The PDK used here is IHP SG13G2 with a modified .lib file: the timing, capacitance and power values were changed, while the .lef, .gds and wire RC files are unchanged. All results below are for the modified .lib, and differ from what the original PDK gives.

$ cat src/rtl/fft_frame_serializer.sv
// Captures 16-bin parallel FFT frames into a 2-deep ping-pong buffer and replays
// them one bin per beat on a valid/ready stream; frames arriving when full are dropped.
module fft_frame_serializer #(
    parameter int NBINS = 16,
    parameter int DW    = 32
) (
    input  logic          clk,
    input  logic          rst,
    input  logic          fft_valid,
    input  logic [DW-1:0] fft_d0,
    input  logic [DW-1:0] fft_d1,
    input  logic [DW-1:0] fft_d2,
    input  logic [DW-1:0] fft_d3,
    input  logic [DW-1:0] fft_d4,
    input  logic [DW-1:0] fft_d5,
    input  logic [DW-1:0] fft_d6,
    input  logic [DW-1:0] fft_d7,
    input  logic [DW-1:0] fft_d8,
    input  logic [DW-1:0] fft_d9,
    input  logic [DW-1:0] fft_d10,
    input  logic [DW-1:0] fft_d11,
    input  logic [DW-1:0] fft_d12,
    input  logic [DW-1:0] fft_d13,
    input  logic [DW-1:0] fft_d14,
    input  logic [DW-1:0] fft_d15,
    output logic          out_valid,
    input  logic          out_ready,
    output logic [DW-1:0] out_data,
    output logic [3:0]    out_bin,
    output logic          out_last,
    input  logic          ovf_clr,
    output logic          overflow,
    output logic [1:0]    frames_pending
);

    logic [DW-1:0] fft_bins [NBINS];
    logic [DW-1:0] frame_mem [2][NBINS];

    logic       wr_sel_q, wr_sel_d;
    logic       rd_sel_q, rd_sel_d;
    logic [1:0] count_q, count_d;
    logic [3:0] bin_idx_q, bin_idx_d;
    logic       overflow_q, overflow_d;

    logic valid, handshake, last_hs, space, accept, drop;

    always_comb begin
        fft_bins[0]  = fft_d0;   fft_bins[1]  = fft_d1;
        fft_bins[2]  = fft_d2;   fft_bins[3]  = fft_d3;
        fft_bins[4]  = fft_d4;   fft_bins[5]  = fft_d5;
        fft_bins[6]  = fft_d6;   fft_bins[7]  = fft_d7;
        fft_bins[8]  = fft_d8;   fft_bins[9]  = fft_d9;
        fft_bins[10] = fft_d10;  fft_bins[11] = fft_d11;
        fft_bins[12] = fft_d12;  fft_bins[13] = fft_d13;
        fft_bins[14] = fft_d14;  fft_bins[15] = fft_d15;
    end

    always_comb begin
        valid      = (count_q != 2'd0);
        handshake  = valid & out_ready;
        last_hs    = handshake & (bin_idx_q == 4'd15);
        // A full buffer still takes a frame when its oldest frame finishes this cycle.
        space      = (count_q < 2'd2) | last_hs;
        accept     = fft_valid & space;
        drop       = fft_valid & ~space;

        wr_sel_d   = wr_sel_q ^ accept;
        rd_sel_d   = rd_sel_q ^ last_hs;
        count_d    = count_q + 2'(accept) - 2'(last_hs);
        bin_idx_d  = handshake ? bin_idx_q + 4'd1 : bin_idx_q;
        overflow_d = overflow_q;
        if (drop)
            overflow_d = 1'b1;
        else if (ovf_clr)
            overflow_d = 1'b0;
    end

    always_ff @(posedge clk or negedge rst) begin
        if (!rst) begin
            wr_sel_q   <= 1'b0;
            rd_sel_q   <= 1'b0;
            count_q    <= '0;
            bin_idx_q  <= '0;
            overflow_q <= 1'b0;
        end else begin
            wr_sel_q   <= wr_sel_d;
            rd_sel_q   <= rd_sel_d;
            count_q    <= count_d;
            bin_idx_q  <= bin_idx_d;
            overflow_q <= overflow_d;
        end
    end

    always_ff @(posedge clk) begin
        if (accept) begin
            for (int unsigned k = 0; k < NBINS; k++)
                frame_mem[wr_sel_q][k] <= fft_bins[k];
        end
    end

    always_comb begin
        out_valid      = valid;
        out_data       = valid ? frame_mem[rd_sel_q][bin_idx_q] : '0;
        out_bin        = valid ? bin_idx_q : '0;
        out_last       = valid & (bin_idx_q == 4'd15);
        overflow       = overflow_q;
        frames_pending = count_q;
    end

endmodule

$ cat config.mk
export PLATFORM = ihp-sg13g2
export DESIGN_NAME = fft_frame_serializer
export DESIGN_NICKNAME = d
export VERILOG_FILES = /design/src/rtl/fft_frame_serializer.sv
export SDC_FILE = /design/constraint.sdc
export NUM_CORES = 1
export LEC_CHECK = 0
export BUFFER_PORTS_ARGS = -buffer_cell sg13g2_buf_4
export CAP_MARGIN = 20
export CORE_ASPECT_RATIO = 0.9
export CORE_UTILIZATION = 51
export DETAILED_ROUTE_END_ITERATION = 7
export LIB_FILES = /design/modified/sg13g2_stdcell_typ_1p20V_25C.lib
export PLACE_DENSITY = 0.82
export SLEW_MARGIN = 20
export SYNTH_ARGS = -nofsm -noshare
export SYNTH_HDL_FRONTEND = slang
export SYNTH_SLANG_ARGS = --single-unit
$ cat constraint.sdc
create_clock -name clk -period 1.8 [get_ports clk]
set_clock_uncertainty 0.15 [all_clocks]
set_input_delay 0.27 -clock clk [delete_from_list [all_inputs] [get_ports clk]]
set_output_delay 0.27 -clock clk [all_outputs]
set_load 0.05 [all_outputs]
$ cat ihp-sg13g2_excerpts/config.mk
# Excerpt of ihp-sg13g2/config.mk
# A value set with ?= is a default, which the design's own settings replace.
export DONT_USE_CELLS += \
sg13g2_lgcp_1 \
sg13g2_sighold \
sg13g2_slgcp_1 \
sg13g2_dfrbp_2
export MIN_ROUTING_LAYER    ?= Metal2
export MAX_ROUTING_LAYER    ?= Metal5
$ cat ihp-sg13g2_excerpts/tech.lef
# Excerpt of ihp-sg13g2/lef/sg13g2_tech.lef
LAYER Metal2
  TYPE ROUTING ;
  DIRECTION VERTICAL ;
  PITCH 0.48 ;
  WIDTH 0.20 ;
END Metal2
LAYER Metal3
  TYPE ROUTING ;
  DIRECTION HORIZONTAL ;
  PITCH 0.42 ;
  WIDTH 0.20 ;
END Metal3
LAYER Metal4
  TYPE ROUTING ;
  DIRECTION VERTICAL ;
  PITCH 0.48 ;
  WIDTH 0.20 ;
END Metal4
LAYER Metal5
  TYPE ROUTING ;
  DIRECTION HORIZONTAL ;
  PITCH 0.42 ;
  WIDTH 0.20 ;
END Metal5
# Excerpt of ihp-sg13g2/lef/sg13g2_stdcell.lef
SITE CoreSite
  CLASS CORE ;
  SIZE 0.48 BY 3.78 ;
END CoreSite
$ cat ihp-sg13g2_excerpts/setRC.tcl
# Excerpt of ihp-sg13g2/setRC.tcl
# kohm/um and pF/um, for estimates until the routed wires are extracted.
set_layer_rc -layer Metal2 -resistance 2.53519E-03 -capacitance 1.69121E-04
set_layer_rc -layer Metal3 -resistance 1.54329E-03 -capacitance 1.82832E-04
set_layer_rc -layer Metal4 -resistance 6.31424E-04 -capacitance 1.66454E-04
set_layer_rc -layer Metal5 -resistance 6.84051E-04 -capacitance 8.57431E-05
set_wire_rc -signal -resistance 2.07259E-03 -capacitance 1.73072E-04
set_wire_rc -clock -resistance 2.48603E-03 -capacitance 1.44812E-04
$ cat ihp-sg13g2_excerpts/modified/cells.lib
/* Modified .lib (not the original IHP SG13G2 values) */
/* An excerpt, not the whole library; the values are the modified ones that the flow read. Cells:
   for some kinds of gate, the type with the most total area after synthesis of the first run. Some
   cells of the worst setup path after synthesis of the first run are included. Delay tables are
   given for some arcs of that path, cut to the rows and columns near its slews and loads. Where
   several tables fit an arc's edges, the slowest sets its delay; tables that set no delay on this
   path are left out. The other tables are samples, cut to their first index points. Other cells,
   attributes and tables are omitted. */
/* /design/modified/sg13g2_stdcell_typ_1p20V_25C.lib (modified) */
library (sg13g2_stdcell_typ_1p20V_25C) {
  delay_model : table_lookup;
  capacitive_load_unit (1,pf);
  leakage_power_unit : "1pW";
  time_unit : "1ns";
  voltage_unit : "1V";
  nom_voltage : 1.2;
  power_lut_template (POWER_7x7ds1) {
    variable_1 : input_transition_time;
    variable_2 : total_output_net_capacitance;
  }
  lu_table_template (TIMING_DELAY_7x7ds1) {
    variable_1 : input_net_transition;
    variable_2 : total_output_net_capacitance;
  }
  power_lut_template (passive_POWER_7x1ds1) {
    variable_1 : input_transition_time;
  }
  cell (sg13g2_a22oi_1) {
    area : 10.8486;
    cell_leakage_power : 88.8736;
    pin (Y) {
      direction : "output";
      function : "!((A1*A2)+(B1*B2))";
      max_capacitance : 0.3;
      timing () {
        related_pin : "A1";
        timing_sense : negative_unate;
        timing_type : combinational;
        cell_rise (TIMING_DELAY_7x7ds1) {
          index_1 ("0.0186, 0.0966");
          index_2 ("0.001, 0.0234, 0.039");
          values ( \
            "0.0329859, 0.113185, 0.168202", \
            "0.0500371, 0.133502, 0.188746" \
          );
        }
      }
    }
    pin (A1) {
      direction : "input";
      capacitance : 0.00270014;
      rise_capacitance : 0.0026801;
      fall_capacitance : 0.00272019;
    }
    pin (A2) {
      direction : "input";
      capacitance : 0.00269325;
      rise_capacitance : 0.00273794;
      fall_capacitance : 0.00264857;
    }
    pin (B1) {
      direction : "input";
      capacitance : 0.00264295;
      rise_capacitance : 0.00276229;
      fall_capacitance : 0.00252361;
    }
    pin (B2) {
      direction : "input";
      capacitance : 0.00262339;
      rise_capacitance : 0.00267855;
      fall_capacitance : 0.00256824;
    }
  }
  cell (sg13g2_and2_1) {
    area : 9.072;
    cell_leakage_power : 158.251;
    pin (X) {
      direction : "output";
      function : "(A*B)";
      max_capacitance : 0.3;
      timing () {
        related_pin : "A";
        timing_sense : positive_unate;
        timing_type : combinational;
        cell_rise (TIMING_DELAY_7x7ds1) {
          index_1 ("0.0186, 0.0966");
          index_2 ("0.001, 0.0234");
          values ( \
            "0.0450823, 0.0918558", \
            "0.0669713, 0.114407" \
          );
        }
      }
    }
    pin (A) {
      direction : "input";
      capacitance : 0.00269511;
      rise_capacitance : 0.00269703;
      fall_capacitance : 0.00269318;
    }
    pin (B) {
      direction : "input";
      capacitance : 0.00268829;
      rise_capacitance : 0.00274487;
      fall_capacitance : 0.0026317;
    }
  }
  cell (sg13g2_buf_16) {
    area : 45.36;
    cell_leakage_power : 1717.88;
    pin (X) {
      direction : "output";
      function : "A";
      max_capacitance : 4.8;
      internal_power () {
        related_pin : "A";
        rise_power (POWER_7x7ds1) {
          index_1 ("0.0186, 0.0966");
          index_2 ("0.001, 0.3744, 0.624");
          values ( \
            "0.0402861, 0.0448318, 0.0451348", \
            "0.0396526, 0.0428077, 0.0438548" \
          );
        }
      }
    }
    pin (A) {
      direction : "input";
      capacitance : 0.0160269;
      rise_capacitance : 0.0162957;
      fall_capacitance : 0.0157582;
    }
  }
  cell (sg13g2_buf_2) {
    area : 9.072;
    pin (X) {
      direction : "output";
      function : "A";
      max_capacitance : 0.6;
      timing () {
        related_pin : "A";
        timing_sense : positive_unate;
        timing_type : combinational;
        cell_rise (TIMING_DELAY_7x7ds1) {
          index_1 ("0.0186, 0.0966");
          index_2 ("0.0468, 0.078, 0.1296");
          values ( \
            "0.065625, 0.0883828, 0.125797", \
            "0.085656, 0.108389, 0.145777" \
          );
        }
      }
    }
    pin (A) {
      direction : "input";
      capacitance : 0.0024621;
      rise_capacitance : 0.00250322;
      fall_capacitance : 0.00242099;
    }
  }
  cell (sg13g2_buf_8) {
    area : 23.5872;
    pin (X) {
      direction : "output";
      function : "A";
      max_capacitance : 2.4;
      timing () {
        related_pin : "A";
        timing_sense : positive_unate;
        timing_type : combinational;
        cell_rise (TIMING_DELAY_7x7ds1) {
          index_1 ("0.0186, 0.0966");
          index_2 ("0.001, 0.1872");
          values ( \
            "0.0290526, 0.0669297", \
            "0.0487128, 0.0872014" \
          );
        }
      }
    }
    pin (A) {
      direction : "input";
      capacitance : 0.00805183;
      rise_capacitance : 0.00818632;
      fall_capacitance : 0.00791736;
    }
  }
  cell (sg13g2_dfrbpq_1) {
    area : 48.9888;
    cell_leakage_power : 352.256;
    pin (Q) {
      direction : "output";
      function : "IQ";
      max_capacitance : 0.3;
      timing () {
        related_pin : "CLK";
        timing_sense : non_unate;
        timing_type : rising_edge;
        cell_rise (TIMING_DELAY_7x7ds1) {
          index_1 ("0.0186, 0.0966");
          index_2 ("0.001, 0.0234");
          values ( \
            "0.107855, 0.152874", \
            "0.133779, 0.179194" \
          );
        }
      }
    }
    pin (CLK) {
      direction : "input";
      capacitance : 0.00196647;
      rise_capacitance : 0.00210824;
      fall_capacitance : 0.00180108;
      internal_power () {
        rise_power (passive_POWER_7x1ds1) {
          index_1 ("0.0186, 0.0966, 0.174");
          values ( \
            "0.00883744, 0.0085284, 0.00854952" \
          );
        }
      }
    }
    pin (D) {
      direction : "input";
      capacitance : 0.00100793;
      rise_capacitance : 0.00100077;
      fall_capacitance : 0.0010151;
    }
    pin (RESET_B) {
      direction : "input";
      capacitance : 0.00361153;
      rise_capacitance : 0.00361858;
      fall_capacitance : 0.00360565;
    }
    ff (IQ,IQN) {
      clear : "RESET_B'";
      clocked_on : "CLK";
      next_state : "D";
    }
  }
  cell (sg13g2_inv_1) {
    area : 5.4432;
    cell_leakage_power : 74.3438;
    pin (Y) {
      direction : "output";
      function : "!(A)";
      max_capacitance : 0.3;
      timing () {
        related_pin : "A";
        timing_sense : negative_unate;
        timing_type : combinational;
        cell_rise (TIMING_DELAY_7x7ds1) {
          index_1 ("0.0186, 0.0966");
          index_2 ("0.001, 0.0234");
          values ( \
            "0.0176856, 0.0730113", \
            "0.0342567, 0.109546" \
          );
        }
      }
    }
    pin (A) {
      direction : "input";
      capacitance : 0.00197854;
      rise_capacitance : 0.00201425;
      fall_capacitance : 0.00194284;
    }
  }
  cell (sg13g2_mux2_1) {
    area : 18.144;
    cell_leakage_power : 157.657;
    pin (X) {
      direction : "output";
      function : "(!S*A0)+(S*A1)";
      max_capacitance : 0.3;
      internal_power () {
        related_pin : "S";
        rise_power (POWER_7x7ds1) {
          index_1 ("0.0186, 0.0966, 0.174");
          index_2 ("0.001, 0.0234");
          values ( \
            "0.00880447, 0.00917365", \
            "0.00871587, 0.00906633", \
            "0.0086856, 0.00896739" \
          );
        }
      }
    }
    pin (A0) {
      direction : "input";
      capacitance : 0.00225225;
      rise_capacitance : 0.00228664;
      fall_capacitance : 0.00221784;
    }
    pin (A1) {
      direction : "input";
      capacitance : 0.00233653;
      rise_capacitance : 0.00237079;
      fall_capacitance : 0.00230228;
    }
    pin (S) {
      direction : "input";
      capacitance : 0.00409075;
      rise_capacitance : 0.00412824;
      fall_capacitance : 0.00405326;
    }
  }
  cell (sg13g2_mux4_1) {
    area : 38.1024;
    pin (X) {
      direction : "output";
      function : "(A0*(!S0*!S1))+(A1*(S0*!S1))+(A2*(!S0*S1))+(A3*(S0*S1))";
      max_capacitance : 0.3;
      timing () {
        related_pin : "A3";
        timing_sense : positive_unate;
        timing_type : combinational;
        cell_fall (TIMING_DELAY_7x7ds1) {
          index_1 ("0.0186, 0.0966");
          index_2 ("0.001, 0.0234");
          values ( \
            "0.149332, 0.219754", \
            "0.175938, 0.246238" \
          );
        }
      }
      timing () {
        related_pin : "S0";
        timing_sense : negative_unate;
        timing_type : combinational;
        when : "(A2 * !A3 * S1)";
        cell_fall (TIMING_DELAY_7x7ds1) {
          index_1 ("0.0186, 0.0966");
          index_2 ("0.001, 0.0234, 0.039");
          values ( \
            "0.169506, 0.239928, 0.274924", \
            "0.203952, 0.274251, 0.309342" \
          );
        }
      }
    }
    pin (A0) {
      direction : "input";
      capacitance : 0.00225374;
      rise_capacitance : 0.00228896;
      fall_capacitance : 0.00221853;
    }
    pin (A1) {
      direction : "input";
      capacitance : 0.00223539;
      rise_capacitance : 0.00226845;
      fall_capacitance : 0.00220234;
    }
    pin (A2) {
      direction : "input";
      capacitance : 0.00225265;
      rise_capacitance : 0.00228647;
      fall_capacitance : 0.00221883;
    }
    pin (A3) {
      direction : "input";
      capacitance : 0.00230268;
      rise_capacitance : 0.00233555;
      fall_capacitance : 0.0022698;
    }
    pin (S0) {
      direction : "input";
      capacitance : 0.00668151;
      rise_capacitance : 0.00796283;
      fall_capacitance : 0.00540019;
    }
    pin (S1) {
      direction : "input";
      capacitance : 0.00406462;
      rise_capacitance : 0.00410937;
      fall_capacitance : 0.00401987;
    }
  }
  cell (sg13g2_nand2_1) {
    area : 7.2576;
    cell_leakage_power : 99.1196;
    pin (Y) {
      direction : "output";
      function : "!(A*B)";
      max_capacitance : 0.3;
      timing () {
        related_pin : "A";
        timing_sense : negative_unate;
        timing_type : combinational;
        cell_fall (TIMING_DELAY_7x7ds1) {
          index_1 ("0.0186, 0.0966");
          index_2 ("0.039, 0.0648");
          values ( \
            "0.167216, 0.260886", \
            "0.204858, 0.29867" \
          );
        }
      }
      timing () {
        related_pin : "B";
        timing_sense : negative_unate;
        timing_type : combinational;
        cell_rise (TIMING_DELAY_7x7ds1) {
          index_1 ("0.0186, 0.0966");
          index_2 ("0.001, 0.0234, 0.039");
          values ( \
            "0.0235664, 0.0803109, 0.118847", \
            "0.0464906, 0.118791, 0.158432" \
          );
        }
      }
    }
    pin (A) {
      direction : "input";
      capacitance : 0.00274163;
      rise_capacitance : 0.00278126;
      fall_capacitance : 0.00270201;
    }
    pin (B) {
      direction : "input";
      capacitance : 0.00282921;
      rise_capacitance : 0.00294123;
      fall_capacitance : 0.00271719;
    }
  }
  cell (sg13g2_nor2b_1) {
    area : 9.072;
    cell_leakage_power : 106.812;
    pin (Y) {
      direction : "output";
      function : "!(A+!B_N)";
      max_capacitance : 0.3;
      timing () {
        related_pin : "A";
        timing_sense : negative_unate;
        timing_type : combinational;
        cell_rise (TIMING_DELAY_7x7ds1) {
          index_1 ("0.0186, 0.0966");
          index_2 ("0.001, 0.0234");
          values ( \
            "0.0233125, 0.110938", \
            "0.0384477, 0.134218" \
          );
        }
      }
    }
    pin (A) {
      direction : "input";
      capacitance : 0.0020172;
      rise_capacitance : 0.00206819;
      fall_capacitance : 0.00196621;
    }
    pin (B_N) {
      direction : "input";
      capacitance : 0.00156349;
      rise_capacitance : 0.00158433;
      fall_capacitance : 0.00154266;
    }
  }
  cell (sg13g2_o21ai_1) {
    area : 9.072;
    cell_leakage_power : 98.7792;
    pin (Y) {
      direction : "output";
      function : "!((A1+A2)*B1)";
      max_capacitance : 0.3;
      timing () {
        related_pin : "A1";
        timing_sense : negative_unate;
        timing_type : combinational;
        cell_rise (TIMING_DELAY_7x7ds1) {
          index_1 ("0.0186, 0.0966, 0.174");
          index_2 ("0.001, 0.0234, 0.039");
          values ( \
            "0.0541416, 0.181138, 0.268097", \
            "0.0772321, 0.207386, 0.294574", \
            "0.092246, 0.22985, 0.317357" \
          );
        }
      }
    }
    pin (A1) {
      direction : "input";
      capacitance : 0.00252866;
      rise_capacitance : 0.00259813;
      fall_capacitance : 0.00245919;
    }
    pin (A2) {
      direction : "input";
      capacitance : 0.00250545;
      rise_capacitance : 0.00264566;
      fall_capacitance : 0.00236525;
    }
    pin (B1) {
      direction : "input";
      capacitance : 0.00240722;
      rise_capacitance : 0.00247472;
      fall_capacitance : 0.00233973;
    }
  }
  cell (sg13g2_or4_1) {
    area : 14.5152;
    cell_leakage_power : 115.421;
    pin (X) {
      direction : "output";
      function : "(A+B+C+D)";
      max_capacitance : 0.3;
      timing () {
        related_pin : "A";
        timing_sense : positive_unate;
        timing_type : combinational;
        cell_rise (TIMING_DELAY_7x7ds1) {
          index_1 ("0.0186, 0.0966");
          index_2 ("0.001, 0.0234, 0.039");
          values ( \
            "0.033775, 0.0685955, 0.090688", \
            "0.055315, 0.090059, 0.112159" \
          );
        }
      }
    }
    pin (A) {
      direction : "input";
      capacitance : 0.00209616;
      rise_capacitance : 0.00210683;
      fall_capacitance : 0.00208549;
    }
    pin (B) {
      direction : "input";
      capacitance : 0.00202269;
      rise_capacitance : 0.00205112;
      fall_capacitance : 0.00199427;
    }
    pin (C) {
      direction : "input";
      capacitance : 0.00199616;
      rise_capacitance : 0.00203745;
      fall_capacitance : 0.00195487;
    }
    pin (D) {
      direction : "input";
      capacitance : 0.00192965;
      rise_capacitance : 0.00201412;
      fall_capacitance : 0.00184519;
    }
  }
  cell (sg13g2_tiehi) {
    area : 7.2576;
    cell_leakage_power : 69.6793;
    pin (L_HI) {
      direction : "output";
      function : "1";
    }
  }
  cell (sg13g2_xnor2_1) {
    area : 14.5152;
    cell_leakage_power : 118.808;
    pin (Y) {
      direction : "output";
      function : "!(A^B)";
      max_capacitance : 0.3;
      timing () {
        related_pin : "A";
        timing_sense : non_unate;
        timing_type : combinational;
        cell_rise (TIMING_DELAY_7x7ds1) {
          index_1 ("0.0186, 0.0966, 0.174");
          index_2 ("0.001, 0.0234");
          values ( \
            "0.0369893, 0.126762", \
            "0.0557177, 0.148636", \
            "0.0673521, 0.16753" \
          );
        }
      }
    }
    pin (A) {
      direction : "input";
      capacitance : 0.004385;
      rise_capacitance : 0.00441088;
      fall_capacitance : 0.00435911;
    }
    pin (B) {
      direction : "input";
      capacitance : 0.00396888;
      rise_capacitance : 0.0039855;
      fall_capacitance : 0.00395227;
    }
  }
}
# results with the modified .lib
# After elaboration in Yosys (flattened, before gate mapping)
# Memories as Yosys holds them, arrays and structs flattened.
# Index checks and enable logic that the tools add are counted.
# totals
ram_bits,1024
register_bits,9
output_inout_bits,41
word_cells,33
n_memories,1
# op_classes
muxes,9
addsub,3
bitwise,10
magnitude_cmp,2
n_eq_ne,1
reduce_logical,2
# memory_table
name,words,word_bits,rd,rd_clocked_by_memory_dff,write_ports,line,text
frame_mem,2,512,1,0,1,37,logic [DW-1:0] frame_mem [2][NBINS];
# op_table
op,n
$bmux W32 S4,1
$mux W32,3
$and A1 B1 Y1,5
$ge A5 B5 Y1 const B,1
$not A4 Y5,1
$add A4 B1 Y4 const B,1
$eq A4 B4 Y1 const B,1
$mux W1,4
$mux W4,1
$reduce_bool A2 Y1,2
$add A2 B1 Y2,1
$lt A2 B2 Y1 const B,1
$sub A2 B1 Y2,1
$xor A1 B1 Y1,2
$not A1 Y1,1
$or A1 B1 Y1,1

# Longest topological paths before layout
# Gate-level depths: netlist of the first run.
# logic_depth
depth_word,7
depth_mapped,11

# Worst setup path after synthesis of the first run
# OpenSTA, ideal clock, no wires.
# synth_path
kind,reg2out
from,register rd_sel_q
to,output out_data[3]
arrival_ns,0.848
slack_ns,0.532
path_buffers,2
stages_incl_launch_ff,7
path_cell_list,dfrbpq_1 -> buf_8 -> buf_2 -> mux4_1 -> mux4_1 -> nand2_1 -> nand2_1
# synth_between
elab_chain_len,5
# synth_lines
element,line,text
start: declaration,40,"logic rd_sel_q, rd_sel_d;"
start signal: assignment,87,rd_sel_q <= rd_sel_d;
$mem_v2 Z2 W512,--,
$bmux W32 S4,103,out_data = valid ? frame_mem[rd_sel_q][bin_idx_q] : '0;
$mux W32 (implied by the code) (2 in series),103,
$mux W32,103,
end: declaration,28,"output logic [DW-1:0] out_data,"
# Every way passes these cells. The select of a mux whose other input is x is not followed.

# Worst setup path in the final report of the first run
# layout_path
from,register rd_sel_q
to,output out_data[11]
# Same word-level chain as after synthesis.

# Cells and area after synthesis of the first run, for the excerpt's cell types
# synth_cells_by_type
lib_cell,n,area_um2
dfrbpq_1,1033,50605.4
mux2_1,1104,20031.0
mux4_1,272,10363.9
buf_16,64,2903.0
buf_8,67,1580.3
a22oi_1,48,520.7
buf_2,35,317.5
nand2_1,34,246.8
o21ai_1,20,181.4
nor2b_1,17,154.2
xnor2_1,4,58.1
inv_1,6,32.7
or4_1,1,14.5
and2_1,1,9.1
tiehi,1,7.3
types not in the excerpt (14),97,1074.1
total,2804,88100.0

# Slew, load and delay along the worst setup path after synthesis of the first run
# OpenSTA, ideal clock, no wires.
# synth_launch
kind,reg2out
launch_clock_arrival_ns,0.0000
# synth_path_arcs
lib_cell,arc,edge_in_out,input_slew_ns,fanout,load_pF,arc_delay_ns,out_arrival_ns
dfrbpq_1,CLK to Q,rise to rise,0.0000,1,0.0082,0.1161,0.1161
buf_8,A to X,rise to rise,0.0309,5,0.0250,0.0370,0.1531
buf_2,A to X,rise to rise,0.0138,10,0.0796,0.0883,0.2414
mux4_1,S0 to X,rise to fall,0.0886,1,0.0023,0.2044,0.4459
mux4_1,A3 to X,fall to fall,0.0317,1,0.0027,0.1592,0.6050
nand2_1,B to Y,fall to rise,0.0329,1,0.0028,0.0325,0.6375
nand2_1,A to Y,rise to fall,0.0246,1,0.0500,0.2100,0.8476
# synth_capture
arrival_ns,0.8476
required_ns,1.3800
slack_ns,0.5324

# results with the modified .lib
==> insert_results.sql, run 1 <==
INSERT INTO impl_metrics (metric_group, metric, value, unit) VALUES
('min_path', 'min_path_type', 'reg2reg', ''),
('cts', 'total_clock_buffers_created_by_cts', '179', ''),
('finish', 'insertedDiodeCount', '0', ''),
('cts', 'cts_max_path_buffers', '4', ''),
('finish', 'flow.area_growth_from_synthesis', '31.73', '%'),
('run_status', 'violations_in_the_final_reports', 'fanout limit', ''),
('floorplanning', 'placement_rows', '103', ''),
('routing', 'final_antenna_net_count', '0', ''),
('routing', 'metal3WireLength', '92360', 'µm'),
('pwr', 'power.ir.vdd_worst', '18010', 'µV'),
('synthesis', 'synth_seq_area_share', '57.44', '%'),
('synthesis', 'synth.top_cells.by_area', 'dfrbpq_1 57%, mux2_1 23%, mux4_1 12%', ''),
('routing', 'drt_pre_antenna_iters', '5', ''),
('pwr', 'p_int', '59.94', 'mW'),
('floorplanning', 'dieArea', '203100', 'µm²'),
('worst_setup_path', 'worst_path_largest_cell_delay', '0.21', 'ns'),
('finish', 'final_core_utilization', '68.09', '%'),
('cts', 'worst_skew_pair.late_latency', '0.19', 'ns'),
('worst_setup_path', 'cp_cell_sequence', 'buf_8, buf_4, buf_2, buf_2, mux4_1, mux2_1, a22oi_1, nand2_2, buf_4', ''),
('worst_setup_path', 'startpoint_type', 'flip-flop', ''),
('finish', 'final_cells', '5100', ''),
('synthesis', 'ys_seq_elements', '1033', ''),
('timing', 'fmaxAchievable', '0.5912', 'GHz'),
('global_routing', 'wire_length_of_the_first_global_routing_pass', '286600', 'µm'),
('timing', 'timing.final.crit_period', '1.691', 'ns'),
('cts', 'clkSlewWorstSetupHoldPaths', '0.01', 'ns'),
('worst_setup_path', 'timing.rr.end', 'frame_mem[0][90]$_DFFE_PP_', ''),
('floorplanning', 'num_tap_cells', '0', ''),
('routing', 'first_iter_violations', '1661', ''),
('global_routing', 'grt.total_usage', '12.59', '%'),
('global_routing', 'overflow_after_grt', '0', ''),
('worst_setup_path', 'timing.reg2reg.worst_path_depth', '8', ''),
('cts', 'h-tree-depth', '5', ''),
('timing', 'timing.final.crit_share', '93.97', '%'),
('pwr', 'p_switching', '22.74', 'mW'),
('timing', 'final_max_slew_viol_count', '0', ''),
('routing', 'vias_per_cell', '5.993', ''),
('run_status', 'status', 'finished, violations left', ''),
('synthesis', 'syn_avg_cell_area', '31.42', 'µm²'),
('synthesis', 'synth_cells', '2804', ''),
('worst_setup_path', 'cp.required', '1.38', 'ns'),
('pwr', 'p_per_area', '712.5', 'nW/µm²'),
('finish', 'number_of_nets_at_the_end_of_the_flow', '5615', ''),
('worst_setup_path', 'cp_data_arrival_time', '1.27', 'ns'),
('synthesis', 'muxShareOfSynthArea', '34.50', '%'),
('pwr', 'pwr-share-clk', '17.6', '%'),
('placement', 'placed_cells_incl_taps', '4536', ''),
('worst_setup_path', 'regToRegStartpoint', 'bin_idx_q[0]$_DFFE_PN0P_', ''),
('worst_setup_path', 'critical_path.n_buffers_inverters', '5', ''),
('timing', 'tightest_slew', '0.3423', 'ns'),
('synthesis', 'xor_xnor_cell_area_share_of_the_yosys_netlist', '0.09885', '%'),
('synthesis', 'synthSimpleGateAreaFrac', '0.6343', '%'),
('cts', 'cell_chosen_for_the_clock_root', 'buf_16', ''),
('timing', 'finalSetupViolations', '0', ''),
('timing', 'pins_over_their_fanout_limit', '1', ''),
('timing', 'hold_viol_final', '0', ''),
('routing', 'metal4WireLength', '4349', 'µm'),
('worst_setup_path', 'crit_type', 'reg2out', ''),
('worst_setup_path', 'critPathCaptureType', 'output pin', ''),
('min_path', 'hold_start', 'bin_idx_q[3]$_DFFE_PN0P_', ''),
('synthesis', 'yosys.cell_types.count', '29', ''),
('routing', 'detailroute.via_count', '30560', ''),
('worst_setup_path', 'cpLargestDelayFamily', 'multiplexers', ''),
('placement', 'finalWeightedCongestion', '0.5463', ''),
('cts', 'clock-sinks', '1033', ''),
('synthesis', 'synth_ff_type', 'dfrbpq_1', ''),
('pwr', 'power.share.switching', '27.50', '%'),
('worst_setup_path', 'r2r_slack', '0.28', 'ns'),
('run', 'maxCapViolCount', '0', ''),
('placement', 'dp_wirelength', '151500', 'µm'),
('min_path', 'timing.hold.worst_path_depth', '1', '');
[worst reg2reg max path: stages (launching register included)]
cell and delay [ns]:
dfrbpq_1 0.18, buf_2 0.11, nand2_2 0.09, or4_1 0.16
a21oi_2 0.28, buf_8 0.09, buf_2 0.07, buf_1 0.11
mux2_1 0.19
[layout make-up]
| type | count | area, µm² |
|---|---|---|
| fill | 6562 | 54380 |
| timing repair buffer | 1311 | 17600 |
| tie | 1024 | 7432 |
| multi-input combinational | 1542 | 32140 |
| inverter | 7 | 39.92 |
| clock inverter | 1 | 18.14 |
| sequential | 1033 | 50610 |
| clock buffer | 182 | 8217 |
[flip-flops by register name (all words and copies together) (netlist names)]
name,cells
rd_sel_q,1
wr_sel_q,1
frame_mem,1024
overflow,1
bin_idx_q,4
frames_pending,2
[through the flow]
stage	TNS (ns)	hold WS, ns	setup slack [ns]	instance area (µm²)
final	0	0.03962	0.1086	116100
after global routing	-0.03780	0.0002769	-0.02498	116100
after CTS	0	0.0001872	0.0006291	114700
after detailed placement	0	0.03459	0.1887	101500
after global placement	0	0.02802	0.1708	101500
after floorplan	0	0.02175	0.5324	95530
[synthesized netlist by cell type (10+ instances only)]
library cell  number
a221oi_1          17
a22oi_1           48
buf_1             29
buf_16            64
buf_2             35
buf_4             26
buf_8             67
dfrbpq_1        1033
mux2_1          1104
mux4_1           272
nand2_1           34
nor2_1            10
nor2b_1           17
o21ai_1           20
[timing repair]
| action | CTS | global route |
|---|---|---|
| hold buffers | 308 | 71 |
| gates cloned | 0 | 0 |
| pin swaps | 1 | 8 |
| endpoints found under the setup margin | 15 | 30 |
| endpoints found under the hold margin | 514 | 130 |
| setup buffers | 0 | 2 |
| gates resized for setup | 7 | 46 |
[worst max-delay path by stage]
stage,startpoint,to,cells after the start
floorplan,rd_sel_q$_DFF_PN0_,out_data[3],6
global placement,bin_idx_q[1]$_DFFE_PN0P_,frame_mem[0][436]$_DFFE_PP_,9
detailed placement,bin_idx_q[1]$_DFFE_PN0P_,frame_mem[0][445]$_DFFE_PP_,9
CTS,rd_sel_q$_DFF_PN0_,out_data[13],7
global route,rd_sel_q$_DFF_PN0_,out_data[11],9
finish,rd_sel_q$_DFF_PN0_,out_data[11],9
[cell usage in the layout (no fill, tap or decap)]
master | synthesis | routed
a21o_1 | 1 | 1
a21oi_1 | 3 | 3
a21oi_2 | 2 | 2
a221oi_1 | 17 | 17
a22oi_1 | 48 | 48
and2_1 | 1 | 1
buf_1 | 29 | 243
buf_16 | 64 | 181
buf_2 | 35 | 96
buf_4 | 26 | 576
buf_8 | 67 | 18
dfrbpq_1 | 1033 | 1032
dfrbpq_2 | 0 | 1
dlygate4sd3_1 | 0 | 379
inv_1 | 6 | 6
inv_2 | 1 | 1
inv_8 | 0 | 1
mux2_1 | 1104 | 1094
mux2_2 | 0 | 10
mux4_1 | 272 | 272
nand2_1 | 34 | 19
nand2_2 | 1 | 16
nand2b_1 | 1 | 1
nand3b_1 | 1 | 1
nor2_1 | 10 | 9
nor2_2 | 0 | 1
nor2b_1 | 17 | 17
nor3_1 | 2 | 2
nor4_1 | 1 | 1
o21ai_1 | 20 | 20
or4_1 | 1 | 1
tiehi | 1 | 1024
xnor2_1 | 4 | 4
xor2_1 | 2 | 2
[routing by layer]
metal	share of wire, %	vias up	GRT usage [%]
Metal5	0.075	-	0.03187
Metal4	2.1	4	0.2225
Metal3	45	524	20.80
Metal2	53	14730	30.08
Metal1	-	15310	-
[kinds of logic (layout without fill, tap and decap cells)]
logic type,Yosys count,count (layout)
AO/OA/AOI/OAI,91,91
flip-flops,1033,1033
multiplexers,1376,1376
other,1,1024
AND/OR/NAND/NOR,69,69
XOR/XNOR,6,6
buffers and inverters,228,1501
[power groups by stage]
stage	clock, mW	sequential, mW	combinational [mW]
final	14.5	40.8	27.4
after global routing	15.4	41.5	29.3
after CTS	14.4	40.5	27.0
after detailed placement	0	40.6	26.5
after global placement	0	40.3	26.1
after floorplan	0	38.8	19.2
Note: power is estimated with default switching activity, not from simulation.
==> run 2: changes to the inputs <==
Settings changed: PLACE_DENSITY 0.82 to 0.77.
# results with the modified .lib
==> run 2 against run 1 <==
Effect of this change: the run still ends with fanout limit unresolved; power shrank 0.69%; clock power is essentially flat; global-route usage decreased by 0.77 points; critical endpoint is now out_data[9].
==> insert_results.sql, run 2 (synthesis gave the netlist of run 1 again) <==
INSERT INTO impl_metrics (metric_group, metric, value, unit) VALUES
('pwr', 'power.sequential.fraction', '49.4', '%'),
('floorplanning', 'num_tap_cells', '0', ''),
('min_path', 'min_path_type', 'reg2reg', ''),
('timing', 'tightest_slew', '0.3108', 'ns'),
('floorplanning', 'start_util', '51.69', '%'),
('worst_setup_path', 'critPathCaptureType', 'output pin', ''),
('timing', 'final_max_slew_viol_count', '0', ''),
('routing', 'first_iter_violations', '1618', ''),
('worst_setup_path', 'r2r_slack', '0.39', 'ns'),
('routing', 'detail_route.drc_violations', '0', ''),
('finish', 'largest-register', 'frame_mem', ''),
('worst_setup_path', 'worst_path_max_delay_cell', 'mux4_1', ''),
('cts', 'total_clock_buffers_created_by_cts', '179', ''),
('finish', 'mostFrequentLayoutCell', 'mux2_1', ''),
('global_routing', 'wire_length_of_the_first_global_routing_pass', '270700', 'µm'),
('finish', 'flip_flop_count_of_the_largest_register_after_layout', '1024', ''),
('routing', 'drt_pre_antenna_iters', '4', ''),
('cts', 'cell_chosen_for_the_clock_root', 'buf_16', ''),
('pwr', 'power.share.switching', '26.94', '%'),
('cts', 'h-tree-depth', '5', ''),
('timing', 'final_critical_path_setup_slack', '0.1401', 'ns'),
('finish', 'stdcell_area', '117900', 'µm²'),
('routing', 'top_layer_used', 'Metal5', ''),
('pwr', 'p_per_area', '696.3', 'nW/µm²'),
('routing', 'route.layer.metal2.wl', '104600', 'µm'),
('placement', 'postPlaceCellArea', '101300', 'µm²'),
('routing', 'metal4WireLength', '4081', 'µm'),
('placement', 'dp_wirelength', '149500', 'µm'),
('cts', 'worst_skew_pair.late_latency', '0.19', 'ns'),
('worst_setup_path', 'critical_path_cell_count', '7', ''),
('timing', 'timing.final.crit_share', '92.22', '%'),
('timing', 'pins_over_their_fanout_limit', '1', ''),
('min_path', 'timing.hold.worst_path_depth', '1', ''),
('worst_setup_path', 'cp.required', '1.38', 'ns'),
('pwr', 'report.power.total', '82.11', 'mW'),
('placement', 'place_worst_setup_slack', '0.1807', 'ns'),
('routing', 'final_antenna_net_count', '0', ''),
('routing', 'wire_per_inst', '38.47', 'µm'),
('cts', 'cts_max_path_buffers', '4', ''),
('finish', 'number_of_nets_at_the_end_of_the_flow', '5723', ''),
('routing', 'detailroute.via_count', '30380', ''),
('pwr', 'p_switching', '22.12', 'mW'),
('worst_setup_path', 'cp_cell_sequence', 'buf_8, buf_2, mux4_1, mux4_1, nand2_1, nand2_1, buf_4', ''),
('worst_setup_path', 'cpLargestDelayFamily', 'multiplexers', ''),
('pwr', 'p_int', '59.99', 'mW'),
('pwr', 'pwr-share-clk', '17.6', '%'),
('run_status', 'violations_in_the_final_reports', 'fanout limit', ''),
('floorplanning', 'core_region_area', '170400', 'µm²'),
('global_routing', 'vias_in_the_first_global_route', '32380', ''),
('floorplanning', 'floorplan.die.height', '429.3', 'µm'),
('finish', 'drive_gt1_share', '16.72', '%'),
('run', 'maxCapViolCount', '0', ''),
('timing', 'hold_viol_final', '0', ''),
('global_routing', 'grt_start_max_net_pins', '17', ''),
('worst_setup_path', 'critical_path.max_fanout', '8', ''),
('finish', 'final_core_utilization', '69.19', '%'),
('min_path', 'hold_start', 'wr_sel_q$_DFF_PN0_', ''),
('finish', 'final_cell_mix', '1097 x mux2_1, 1030 x dfrbpq_1, 1024 x tiehi', ''),
('run_status', 'status', 'finished, violations left', ''),
('global_routing', 'antenna_found_initial', '1', ''),
('min_path', 'hold_path_end', 'wr_sel_q$_DFF_PN0_', ''),
('timing', 'timing.final.crit_period', '1.660', 'ns'),
('routing', 'wl', '200400', 'µm'),
('finish', 'flow.area_growth_from_synthesis', '33.85', '%'),
('floorplanning', 'dieArea', '203100', 'µm²'),
('placement', 'finalWeightedCongestion', '0.5423', ''),
('timing', 'finalSetupViolations', '0', ''),
('worst_setup_path', 'regToRegStartpoint', 'bin_idx_q[1]$_DFFE_PN0P_', ''),
('worst_setup_path', 'worst_path_largest_cell_delay', '0.23', 'ns'),
('cts', 'tritoncts', 'done', ''),
('worst_setup_path', 'critical_path.n_buffers_inverters', '3', ''),
('worst_setup_path', 'startpoint_type', 'flip-flop', ''),
('pwr', 'power.ir.vdd_worst', '12770', 'µV'),
('placement', 'placement.io_buffers', '557', ''),
('cts', 'clkSlewWorstSetupHoldPaths', '0.01', 'ns'),
('global_routing', 'overflow_after_grt', '0', ''),
('cts', 'clock-sinks', '1033', ''),
('floorplanning', 'ioPinCount', '558', ''),
('worst_setup_path', 'timing.reg2reg.worst_path_depth', '9', ''),
('floorplanning', 'chipWidth', '473.1', 'µm'),
('timing', 'timing.slew.headroom', '87.61', '%'),
('cts', 'cts_post_setup_buffers_inserted', '0', ''),
('timing', 'fmaxAchievable', '0.6025', 'GHz'),
('routing', 'metal3WireLength', '91730', 'µm'),
('worst_setup_path', 'cp_data_arrival_time', '1.24', 'ns'),
('worst_setup_path', 'timing.rr.end', 'frame_mem[0][165]$_DFFE_PP_', ''),
('routing', 'vias_per_cell', '5.832', ''),
('pwr', 'comb_power_share', '33.0', '%'),
('global_routing', 'grt.total_usage', '11.82', '%'),
('floorplanning', 'placement_rows', '103', ''),
('timing', 'rsz0062_at_grt', 'yes', ''),
('pwr', 'p_leak', '4920', 'nW'),
('worst_setup_path', 'crit_type', 'reg2out', '');
[run 2: cell count changes in the layout (fill, tap and decap cells not counted), moves of 3 or more]
cell and delta:
dlygate4sd3_1 +123, mux2_1 +3, buf_2 -33, buf_1 +18, mux2_2 -3
[run 2: worst max path at each step]
stage,startpoint,endpoint,slack (ns)
after floorplan,rd_sel_q$_DFF_PN0_,out_data[3],0.53
after global placement,rd_sel_q$_DFF_PN0_,out_data[5],0.17
after detailed placement,rd_sel_q$_DFF_PN0_,out_data[5],0.18
after CTS,rd_sel_q$_DFF_PN0_,out_data[11],0.002
after global routing,rd_sel_q$_DFF_PN0_,out_data[9],-0.01
final,rd_sel_q$_DFF_PN0_,out_data[9],0.14
[run 2: stage by stage]
step           setup TNS [ns]  hold slack, ns  std cells
2_1_floorplan               0         0.02175       3827
3_3_place_gp                0         0.02885       4523
3_5_place_dp                0         0.03206       4523
4_1_cts                     0       0.0001177       4998
5_1_grt              -0.04265       0.0001998       5209
6_report                    0         0.03650       5209
[run 2: what timing repair did]
| action | CTS | global route |
|---|---|---|
| pin swaps | 5 | 9 |
| setup endpoints to repair | 22 | 30 |
| hold endpoints to repair | 487 | 388 |
| hold buffers | 292 | 210 |
| gates resized for setup | 16 | 37 |
[run 2: area by class of cell]
type,instances,area [µm²]
repair buffers,1419,19460
flip-flops and latches,1033,50610
clock buffers,182,8217
inverters,7,43.55
fillers,6504,52510
clock inverters,1,18.14
diodes,1,5.443
multi-input cells,1542,32140
tie cells,1024,7432
[run 2: power groups by stage]
stage	clock network (mW)	logic, mW	registers, mW
final	14.5	27.1	40.6
after detailed placement	0	26.3	40.5
after global routing	15.3	29.1	41.4
after floorplan	0	19.2	38.8
after CTS	14.4	26.8	40.4
after global placement	0	26.0	40.3
[run 2: layer usage]
layer	global-route usage (%)	up-vias
Metal5	0	-
Metal4	0.3021	6
Metal3	20.54	463
Metal2	26.92	14380
Metal1	-	15530
==> run 3: changes to the inputs <==
--- a/constraint.sdc
+++ b/constraint.sdc
@@ -3,3 +3,3 @@
 set_input_delay 0.27 -clock clk [delete_from_list [all_inputs] [get_ports clk]]
 set_output_delay 0.27 -clock clk [all_outputs]
-set_load 0.05 [all_outputs]
+set_load 0.005 [all_outputs]
# results with the modified .lib
==> run 3 against run 2 <==
Effect of this change: the flow still finishes with violations (fanout limit); die area did not move; maximum frequency fell by 1.7%; final area shrank 2.6%; worst hold slack worse by 0.0022 ns; non-clock buffer count shrank 180.
==> insert_results.sql, run 3 (synthesis gave the netlist of run 1 again) <==
INSERT INTO impl_metrics (metric_group, metric, value, unit) VALUES
('worst_setup_path', 'critical_path.max_fanout', '6', ''),
('timing', 'rsz0062_at_grt', 'no', ''),
('cts', 'cell_chosen_for_the_clock_root', 'buf_16', ''),
('pwr', 'comb_power_share', '31.4', '%'),
('routing', 'wire_per_inst', '38.18', 'µm'),
('routing', 'metal4WireLength', '2888', 'µm'),
('finish', 'flow.area_growth_from_synthesis', '30.31', '%'),
('timing', 'timing.final.crit_period', '1.688', 'ns'),
('pwr', 'power.share.switching', '25.20', '%'),
('floorplanning', 'num_tap_cells', '0', ''),
('floorplanning', 'placement_rows', '103', ''),
('placement', 'dp_wirelength', '149300', 'µm'),
('routing', 'drt_pre_antenna_iters', '6', ''),
('floorplanning', 'chipWidth', '473.1', 'µm'),
('run_status', 'violations_in_the_final_reports', 'fanout limit', ''),
('pwr', 'pwr-share-clk', '18.0', '%'),
('timing', 'tightest_slew', '0.2408', 'ns'),
('placement', 'placement.io_buffers', '557', ''),
('floorplanning', 'start_util', '51.69', '%'),
('cts', 'tritoncts', 'done', ''),
('finish', 'number_of_nets_at_the_end_of_the_flow', '5543', ''),
('routing', 'vias_per_cell', '5.760', ''),
('cts', 'h-tree-depth', '5', ''),
('pwr', 'report.power.total', '79.99', 'mW'),
('pwr', 'p_switching', '20.16', 'mW'),
('finish', 'drive_gt1_share', '16.96', '%'),
('routing', 'first_iter_violations', '1134', ''),
('cts', 'clkSlewWorstSetupHoldPaths', '0.01', 'ns'),
('min_path', 'min_path_type', 'reg2reg', ''),
('cts', 'cts_max_path_buffers', '4', ''),
('finish', 'mostFrequentLayoutCell', 'mux2_1', ''),
('routing', 'final_antenna_net_count', '0', ''),
('worst_setup_path', 'crit_type', 'reg2out', ''),
('routing', 'detailroute.via_count', '28960', ''),
('floorplanning', 'dieArea', '203100', 'µm²'),
('timing', 'hold_viol_final', '0', ''),
('timing', 'tns', '0', 'ns'),
('floorplanning', 'floorplan.die.height', '429.3', 'µm'),
('routing', 'wl', '192000', 'µm'),
('finish', 'insertedDiodeCount', '0', ''),
('finish', 'largest-register', 'frame_mem', ''),
('finish', 'fill_cells', '6892', ''),
('routing', 'metal3WireLength', '89510', 'µm'),
('global_routing', 'overflow_after_grt', '0', ''),
('cts', 'total_clock_buffers_created_by_cts', '179', ''),
('finish', 'final_cell_mix', '1099 x mux2_1, 1031 x dfrbpq_1, 1024 x tiehi', ''),
('routing', 'detail_route.drc_violations', '0', ''),
('pwr', 'power.ir.vdd_worst', '33540', 'µV'),
('worst_setup_path', 'critPathCaptureType', 'output pin', ''),
('worst_setup_path', 'cp.required', '1.38', 'ns'),
('global_routing', 'vias_in_the_first_global_route', '32610', ''),
('global_routing', 'wire_length_of_the_first_global_routing_pass', '275400', 'µm'),
('timing', 'final_max_slew_viol_count', '0', ''),
('finish', 'flip_flop_count_of_the_largest_register_after_layout', '1024', ''),
('timing', 'timing.final.crit_share', '93.78', '%'),
('worst_setup_path', 'cp_data_arrival_time', '1.27', 'ns'),
('pwr', 'p_leak', '5017', 'nW'),
('timing', 'timing.slew.headroom', '90.40', '%'),
('timing', 'pins_over_their_fanout_limit', '1', ''),
('pwr', 'power.sequential.fraction', '50.7', '%'),
('timing', 'fmaxAchievable', '0.5924', 'GHz'),
('floorplanning', 'ioPinCount', '558', ''),
('global_routing', 'grt.total_usage', '12.02', '%'),
('cts', 'worst_skew_pair.late_latency', '0.19', 'ns'),
('run', 'maxCapViolCount', '0', ''),
('pwr', 'p_per_area', '696.8', 'nW/µm²'),
('run_status', 'status', 'finished, violations left', ''),
('placement', 'finalWeightedCongestion', '0.5475', ''),
('global_routing', 'grt_start_max_net_pins', '17', ''),
('timing', 'finalSetupViolations', '0', ''),
('worst_setup_path', 'startpoint_type', 'flip-flop', ''),
('pwr', 'p_int', '59.83', 'mW'),
('routing', 'route.layer.metal2.wl', '99390', 'µm'),
('global_routing', 'antenna_found_initial', '4', ''),
('cts', 'clock-sinks', '1033', ''),
('floorplanning', 'core_region_area', '170400', 'µm²');
run 3: cell count changes in the layout (fill, tap and decap cells not counted), moves of 5 or more:
cell	before	now
dlygate4sd3_1	502	324
nand2_1	17	26
buf_8	20	12
buf_1	261	266
buf_2	63	71
buf_4	574	567
nand2_2	18	9
run 3: path summary, 6_finish.rpt:
path | end | slack (ns) | startpoint | cells past startpoint
worst min register to register | bin_idx_q[3]$_DFFE_PN0P_ | 0.03 | bin_idx_q[3]$_DFFE_PN0P_ | 1
worst max-delay path | out_data[6] | 0.11 | rd_sel_q$_DFF_PN0_ | 8
worst min-delay path | bin_idx_q[3]$_DFFE_PN0P_ | 0.03 | bin_idx_q[3]$_DFFE_PN0P_ | 1
max in group asynchronous | wr_sel_q$_DFF_PN0_ | 1.15 | rst | 3
min in group asynchronous | overflow$_DFFE_PN0P_ | 0.25 | rst | 2
worst max register to register | frame_mem[0][50]$_DFFE_PP_ | 0.45 | bin_idx_q[2]$_DFFE_PN0P_ | 9
run 3: area by class of cell:
class	count	area, µm²	area share (%)
inverters	7	52.62	0.04583
multi-input cells	1542	32100	27.96
repair buffers	1239	16370	14.26
flip-flops and latches	1033	50610	44.08
clock inverters	1	18.14	0.01580
tie cells	1024	7432	6.474
clock buffers	182	8217	7.158
run 3: power groups by stage:
stage | logic (mW) | clock network, mW | registers (mW)
after global placement | 24.3 | 0 | 40.4
after floorplan | 17.6 | 0 | 38.7
after CTS | 25.2 | 14.4 | 40.5
after detailed placement | 24.6 | 0 | 40.6
final | 25.1 | 14.4 | 40.5
after global routing | 27.1 | 15.3 | 41.4
run 3: layer usage:
layer	share of wire (%)	vias to the layer above	global-route usage, %
Metal2	52	13460	27.89
Metal1	-	15170	-
Metal4	1.5	6	0.2531
Metal3	47	326	20.46
Metal5	0.083	-	0.03187
run 3: through the flow:
step / hold WS [ns] / utilization [%] / area, µm² / instances / worst slack (ns)
after floorplan: 0.02175 / - / 95530 / 3827 / 0.6989
after global placement: 0.02994 / 59.34 / 101100 / 4518 / 0.1069
after detailed placement: 0.03337 / 59.34 / 101100 / 4518 / 0.08409
after CTS: 0.00009809 / 67.28 / 114700 / 5024 / 0.003669
after global routing: 0.0002747 / 67.36 / 114800 / 5028 / 0.0005803
final: 0.03427 / 67.36 / 114800 / 5028 / 0.1119
run 3: timing repair:
action / in CTS / in global routing
setup buffers: 1 / 2
endpoints found under the hold margin: 553 / 2
setup endpoints to repair: 32 / 25
pin swaps: 4 / 4
gates resized for setup: 9 / 20
hold buffers: 322 / 2
run 3: critical path: stages (launching register included):
cell	delay, ns
dfrbpq_2	0.12
buf_8	0.04
buf_4	0.06
buf_2	0.07
mux4_1	0.20
mux2_2	0.18
o21ai_1	0.20
a22oi_1	0.14
buf_4	0.06
